**src/rtl/game_pkg.sv**
```systemverilog
// Shared types for the guess game: value width, tries width and FSM state encoding.
package game_pkg;

    localparam int VAL_W = 4;
    localparam int TRY_W = 3;

    typedef logic [VAL_W-1:0] val_t;
    typedef logic [TRY_W-1:0] tries_t;

    typedef enum logic [1:0] {
        IDLE = 2'd0,
        PLAY = 2'd1,
        WIN  = 2'd2,
        LOSE = 2'd3
    } state_t;

    // Secrets above the legal range are pinned to the top legal value.
    function automatic val_t clamp_val(input val_t v, input val_t limit);
        return (v > limit) ? limit : v;
    endfunction

endpackage

```
**src/rtl/guess_game_ctrl.sv**
```systemverilog
// Number-guessing round controller: captures a secret on start, grades guesses
// with a one-cycle registered result, and tracks tries up to a win or loss.
module guess_game_ctrl
    import game_pkg::*;
#(
    parameter int MAX_TRIES = 4,
    parameter int MAX_VALUE = 10
) (
    input  logic             clk,
    input  logic             reset,
    input  logic [VAL_W-1:0] random_number,
    input  logic             start,
    input  logic             guess_valid,
    input  logic [VAL_W-1:0] guess,
    output logic             guess_ready,
    output logic             result_valid,
    output logic             hint_hi,
    output logic             hint_lo,
    output logic             bad_guess,
    output logic             win,
    output logic             lose,
    output logic [TRY_W-1:0] tries,
    output logic [VAL_W-1:0] reveal
);

    localparam val_t   MAX_V = val_t'(MAX_VALUE);
    localparam tries_t MAX_T = tries_t'(MAX_TRIES);

    state_t state, state_n;
    val_t   secret, secret_n;
    tries_t tries_q, tries_n;
    logic   rv_n, hi_n, lo_n, bad_n;
    logic   accept;

    always_ff @(posedge clk or posedge reset) begin
        if (reset) begin
            state        <= IDLE;
            secret       <= '0;
            tries_q      <= '0;
            result_valid <= 1'b0;
            hint_hi      <= 1'b0;
            hint_lo      <= 1'b0;
            bad_guess    <= 1'b0;
        end else begin
            state        <= state_n;
            secret       <= secret_n;
            tries_q      <= tries_n;
            result_valid <= rv_n;
            hint_hi      <= hi_n;
            hint_lo      <= lo_n;
            bad_guess    <= bad_n;
        end
    end

    assign accept = (state == PLAY) && guess_valid;

    always_comb begin
        state_n  = state;
        secret_n = secret;
        tries_n  = tries_q;
        rv_n     = 1'b0;
        hi_n     = 1'b0;
        lo_n     = 1'b0;
        bad_n    = 1'b0;

        // start outranks a coinciding guess, which is dropped without a result
        if (start) begin
            state_n  = PLAY;
            secret_n = clamp_val(random_number, MAX_V);
            tries_n  = '0;
        end else if (accept) begin
            rv_n = 1'b1;
            if (guess > MAX_V) begin
                bad_n = 1'b1;
            end else begin
                tries_n = (tries_q < MAX_T) ? tries_t'(tries_q + 1'b1) : MAX_T;
                if (guess == secret) begin
                    state_n = WIN;
                end else begin
                    hi_n = (secret > guess);
                    lo_n = (secret < guess);
                    if (tries_n == MAX_T) begin
                        state_n = LOSE;
                    end
                end
            end
        end
    end

    assign guess_ready = (state == PLAY);
    assign win         = (state == WIN);
    assign lose        = (state == LOSE);
    assign tries       = tries_q;
    assign reveal      = (win || lose) ? secret : '0;

endmodule

```
**config.mk**
```make
export PLATFORM = ihp-sg13g2
export DESIGN_NAME = guess_game_ctrl
export DESIGN_NICKNAME = d
export VERILOG_FILES = /design/src/rtl/game_pkg.sv /design/src/rtl/guess_game_ctrl.sv
export SDC_FILE = /design/constraint.sdc
export NUM_CORES = 1
export LEC_CHECK = 0
export BUFFER_PORTS_ARGS = -buffer_cell sg13g2_buf_1
export CAP_MARGIN = 20
export CORE_UTILIZATION = 25
export CTS_BUF_LIST = sg13g2_buf_4
export DETAILED_ROUTE_END_ITERATION = 16
export GPL_TIMING_DRIVEN = 0
export PLACE_DENSITY = 0.55
export SYNTH_ARGS = -nofsm -noshare
export SYNTH_HDL_FRONTEND = slang
export SYNTH_SLANG_ARGS = --single-unit
export TNS_END_PERCENT = 20
```
**constraint.sdc**
```tcl
create_clock -name clk -period 1 [get_ports clk]
set_input_delay 0.05 -clock clk [delete_from_list [all_inputs] [get_ports clk]]
set_output_delay 0.05 -clock clk [all_outputs]
set_load 0.01 [all_outputs]
```
## Word-level counts from Yosys, hierarchy flattened

Cells that the tools add are included.
W data, S select, Z words.

- Register bits: 13
- Word-level logic and storage cells: 49
- Output and inout bits: 14
- Bits of input ports: 12

- Muxes and demuxes: 24
- Add/sub/neg operators: 1
- Equal/unequal tests: 6
- $lt $le $gt $ge: 5
- Reduce and logical (&&, ||, !) cells: 6

Operators with widths:

| cell | number |
|---|---|
| $mux W1 | 13 |
| $mux W3 | 4 |
| $mux W2 | 5 |
| $gt A4 B4 Y1 const B | 2 |
| $mux W4 | 2 |
| $eq A2 B2 Y1 const B | 2 |
| $eq A4 B4 Y1 | 1 |
| $gt A4 B4 Y1 | 1 |
| $lt A4 B4 Y1 | 1 |
| $add A3 B1 Y3 const B | 1 |
| $eq A3 B3 Y1 const B | 1 |
| $lt A3 B3 Y1 const B | 1 |
| $reduce_and A3 Y1 | 1 |
| $reduce_bool A3 Y1 | 1 |
| $eq A2 B1 Y1 const B | 1 |
| $ne A2 B2 Y1 const B | 1 |
| $reduce_and A2 Y1 | 1 |
| $reduce_bool A2 Y1 | 1 |
| $logic_and A1 B1 Y1 | 1 |
| $logic_or A1 B1 Y1 | 1 |

## Longest topological paths before layout

- Word-level depth: 8
- Mapped depth: 5
- Gate-level depth less buffers: 5

## Least setup slack after synthesis

Ideal clock, no wire load.

- Path kind: flip-flop to flip-flop
- Start: register state[1]
- End: register tries_q[1], in the netlist tries[1]
- Period minus slack after synthesis: 0.799 ns
- Buffers on the path: 0
- Arrival time: 0.675 ns
- Required time: 0.876 ns
- Stages on the path, launching flop included: 6
- Setup time: 0.124 ns
- Slack: 0.201 ns
- Path through: dfrbpq_1 -> nand3b_1 -> a21oi_1 -> nand2b_1 -> a22oi_1 -> nor2_1

- Word-level cells in the longest chain between the ends: 4

Ends and longest elaborated chain:

| element | line | source |
|---|---|---|
| from (decl) | guess_game_ctrl.sv:29 | `state_t state, state_n;` |
| from (signal assigned) | guess_game_ctrl.sv:45 | `state <= state_n;` |
| $eq A2 B1 Y1 | guess_game_ctrl.sv:55 | `assign accept = (state == PLAY) && guess_valid;` |
| $logic_and A1 B1 Y1 | guess_game_ctrl.sv:55 |  |
| $reduce_bool A2 Y1 (no line) | -- |  |
| $reduce_and A2 Y1 (no line) | -- |  |
| to (signal assigned) | guess_game_ctrl.sv:47 | `tries_q <= tries_n;` |
| to (decl) | guess_game_ctrl.sv:31 | `tries_t tries_q, tries_n;` |

No other way between the ends.
A chain may end at the register's enable or synchronous reset.

## Worst setup path in the final report

- Start: register secret[3]
- End: register state[1]

- Word-level cells in the longest chain between the ends: 5
- Elaborated cells on any way between the ends: 7
- Those cells by class: eq/ne (1); mux (4); reduce/logical (2)

Ends and longest elaborated chain:

| element | line | source |
|---|---|---|
| from (decl) | guess_game_ctrl.sv:30 | `val_t secret, secret_n;` |
| from (signal assigned) | guess_game_ctrl.sv:46 | `secret <= secret_n;` |
| $eq A4 B4 Y1 * | guess_game_ctrl.sv:77 | `if (guess == secret) begin` |
| $mux W2 | guess_game_ctrl.sv:77 |  |
| $mux W2 | guess_game_ctrl.sv:73 | `if (guess > MAX_V) begin` |
| $mux W2 | guess_game_ctrl.sv:71 | `end else if (accept) begin` |
| $mux W2 | guess_game_ctrl.sv:67 | `if (start) begin` |

Every way passes the cells marked *; elsewhere a longest branch is shown, timed or not. The select of a mux whose other input is x is not followed.

==> results_dict.tcl <==
set metrics [dict create \
    drtIter0Drc 41 \
    dieArea_um2 11100 \
    area_delta_synth_final_pct 22.6 \
    final_core_util_pct 31.8 \
    grt_antenna_before_repair 0 \
    critPathTopFamily "simple AND/OR/NAND/NOR gates" \
    clk_latency_ns 0.17 \
    cp_num_buf_inv 0 \
    slew_viol_final 0 \
    cts.sinks 13 \
    max-cap-violations 0 \
    synth-main-ff-cell "dfrbpq_1" \
    finalClockSkew_ns 0.000213 \
    drcViolationCount 0 \
    io_pins 26 \
    clk_pin_slew_ns 0.04 \
    finish.instance_area_um2 1520 \
    dr.pass1.iters 4 \
    finalHoldViolCount 0 \
    dp.cells 106 \
    wl_per_cell_um 21.5 \
    h-tree-depth 1 \
    port_buffers 25 \
    taps 0 \
    relSlewSlack_pct 91.0 \
    initial_core_util_pct 26.0 \
    p_leak_nw 207 \
    power_density_nw_per_um2 731 \
    drive_above_1_share_pct 7.21 \
    grt_max_degree 9 \
    gp_congestion 0.491 \
    die_w_um 105 \
    final_common_cell "buf_1" \
    crit_path_max_fanout 6 \
    cts_tree "built" \
    tightest_slew_ns 0.225 \
    yosys.area.top_type_share_pct 51.5 \
    placed_area_um2 1450 \
    ys_ff_latch 13 \
    drv_fanout 0 \
    place_hpwl_um 2050 \
    antenna_left 0 \
    hold_slack_ns 0.0445 \
    crit_required_ns 1.05 \
    rows 18 \
    synth_nets 89 \
    num_vias 591 \
    nets 124 \
    final_cell_mix "buf_1, dfrbpq_1" \
    critPathArrivalTime_ns 0.96 \
    clk_path_buf_depth 2 \
    finalCritPeriodShare_pct 91.3 \
    hp-class "in2reg" \
    syn_avg_cell_area_um2 16.1 \
    grt_usage_pct 3.28 \
    yosysWarnings 1 \
    path_class "reg2reg" \
    grt_overflow_total 0 \
    grt_pass1_wl_um 3870 \
    wirelength_um 2380 \
    cts.hold.buffers_added 0 \
    rsz0062_at_grt "no" \
    seq_area_frac_synth_pct 51.5 \
    end_kind "flip-flop" \
    antenna_cells 0 \
    via_per_inst 5.32 \
    status "completed" \
    grt_pass1_vias 635 \
    critPathLaunchType "flip-flop" \
    syn_inst 77 \
    cts-buffers-inserted 3 \
    die_height_um 105 \
    cpPeakStageDelay_ns 0.25 \
    netlist_top_cells_area "dfrbpq_1, a21oi_1, and2_1" \
    netlist_area_um2 1240 \
    cts-root-buf "buf_4" \
    synth_top_area_cell "dfrbpq_1" \
    netlist-cell-type-count 22 \
    final_cells 111 \
    critical-path-slowest-cell "dfrbpq_1" \
    finalSetupViolations 0 \
    fin_crit_ns 0.913 \
    fmax_ghz 1.09 \
    cp_cell_sequence "xor2_1 -> nor4_2 -> nor4_1 -> o21ai_1" \
    core_um2 4770 \
    peakVddDrop_uv 2070 \
]
-- area by class of cell --
cell class,instances,area [um^2]
Buffer,1,7.26
Clock buffer,3,43.5
Clock inverter,1,5.44
Fill cell,329,3250
Inverter,6,32.7
Multi-Input combinational cell,57,566
Sequential cell,13,637
Timing Repair Buffer,30,225
-- worst paths after layout --
| kind | slack (ns) | cells past startpoint | endpoint | start |
|---|---|---|---|---|
| worst max-delay path | 0.09 | 4 | state[1] | secret[3] |
| min in group asynchronous | 0.26 | 3 | state[0] | reset |
| worst min register to register | 0.33 | 2 | state[0] | state[0] |
| worst max register to register | 0.09 | 4 | state[1] | secret[3] |
| max in group asynchronous | 0.63 | 3 | secret[0] | reset |
| worst min-delay path | 0.04 | 3 | secret[0] | random_number[0] |
-- cells by family after synthesis --
| logic type | after synthesis | share of synthesized area (%) |
|---|---|---|
| multiplexers | 1 | 1.47 |
| flip-flops | 13 | 51.5 |
| XOR/XNOR | 3 | 3.52 |
| AO/OA/AOI/OAI | 15 | 12.2 |
| buffers and inverters | 7 | 3.23 |
| AND/OR/NAND/NOR | 38 | 28.2 |
-- sequential cells by signal, summed over array words and instances (netlist names) --
name          flops
hint_hi           1
tries             3
state             2
result_valid      1
secret            4
hint_lo           1
bad_guess         1
-- repair_timing --
item                       4_1_cts  5_1_grt
resized for setup                1        2
pin swaps                        0        2
setup buffers                    0        1
setup endpoints to repair        1        7
-- power by group --
group | switching, mW | internal [mW]
Sequential | 0.0181 | 0.733
Clock | 0.100 | 0.113
Combinational | 0.0774 | 0.0665
-- worst min-delay path: stages --
cell and delay, ns:
buf_1 0.05, nand3_1 0.04, o21ai_1 0.04
-- stage by stage --
| step | setup WS (ns) | total power, mW | setup TNS [ns] |
|---|---|---|---|
| 2_1_floorplan | 0.201 | 0.844 | 0 |
| 3_3_place_gp | 0.0541 | 0.893 | 0 |
| 3_5_place_dp | -0.00162 | 0.900 | -0.00162 |
| 4_1_cts | 0.00735 | 1.12 | 0 |
| 5_1_grt | 0.000486 | 1.16 | 0 |
| 6_report | 0.0865 | 1.11 | 0 |
-- cell usage after synthesis (all sizes together) (3+ instances only) --
cell and count:
dfrbpq 13, nor2 8, a21oi 7, and2 7, nand2b 7, inv 6, nor2b 6, nand2 4
o21ai 4, xor2 3
-- routing by layer --
layer	GRT usage (%)	wire [um]	vias up
Metal5	0	0	-
Metal4	0	37	0
Metal3	5.69	1120	6
Metal2	7.66	1220	250
Metal1	-	-	335
No activity file was read; power rests on OpenSTA's default activity.
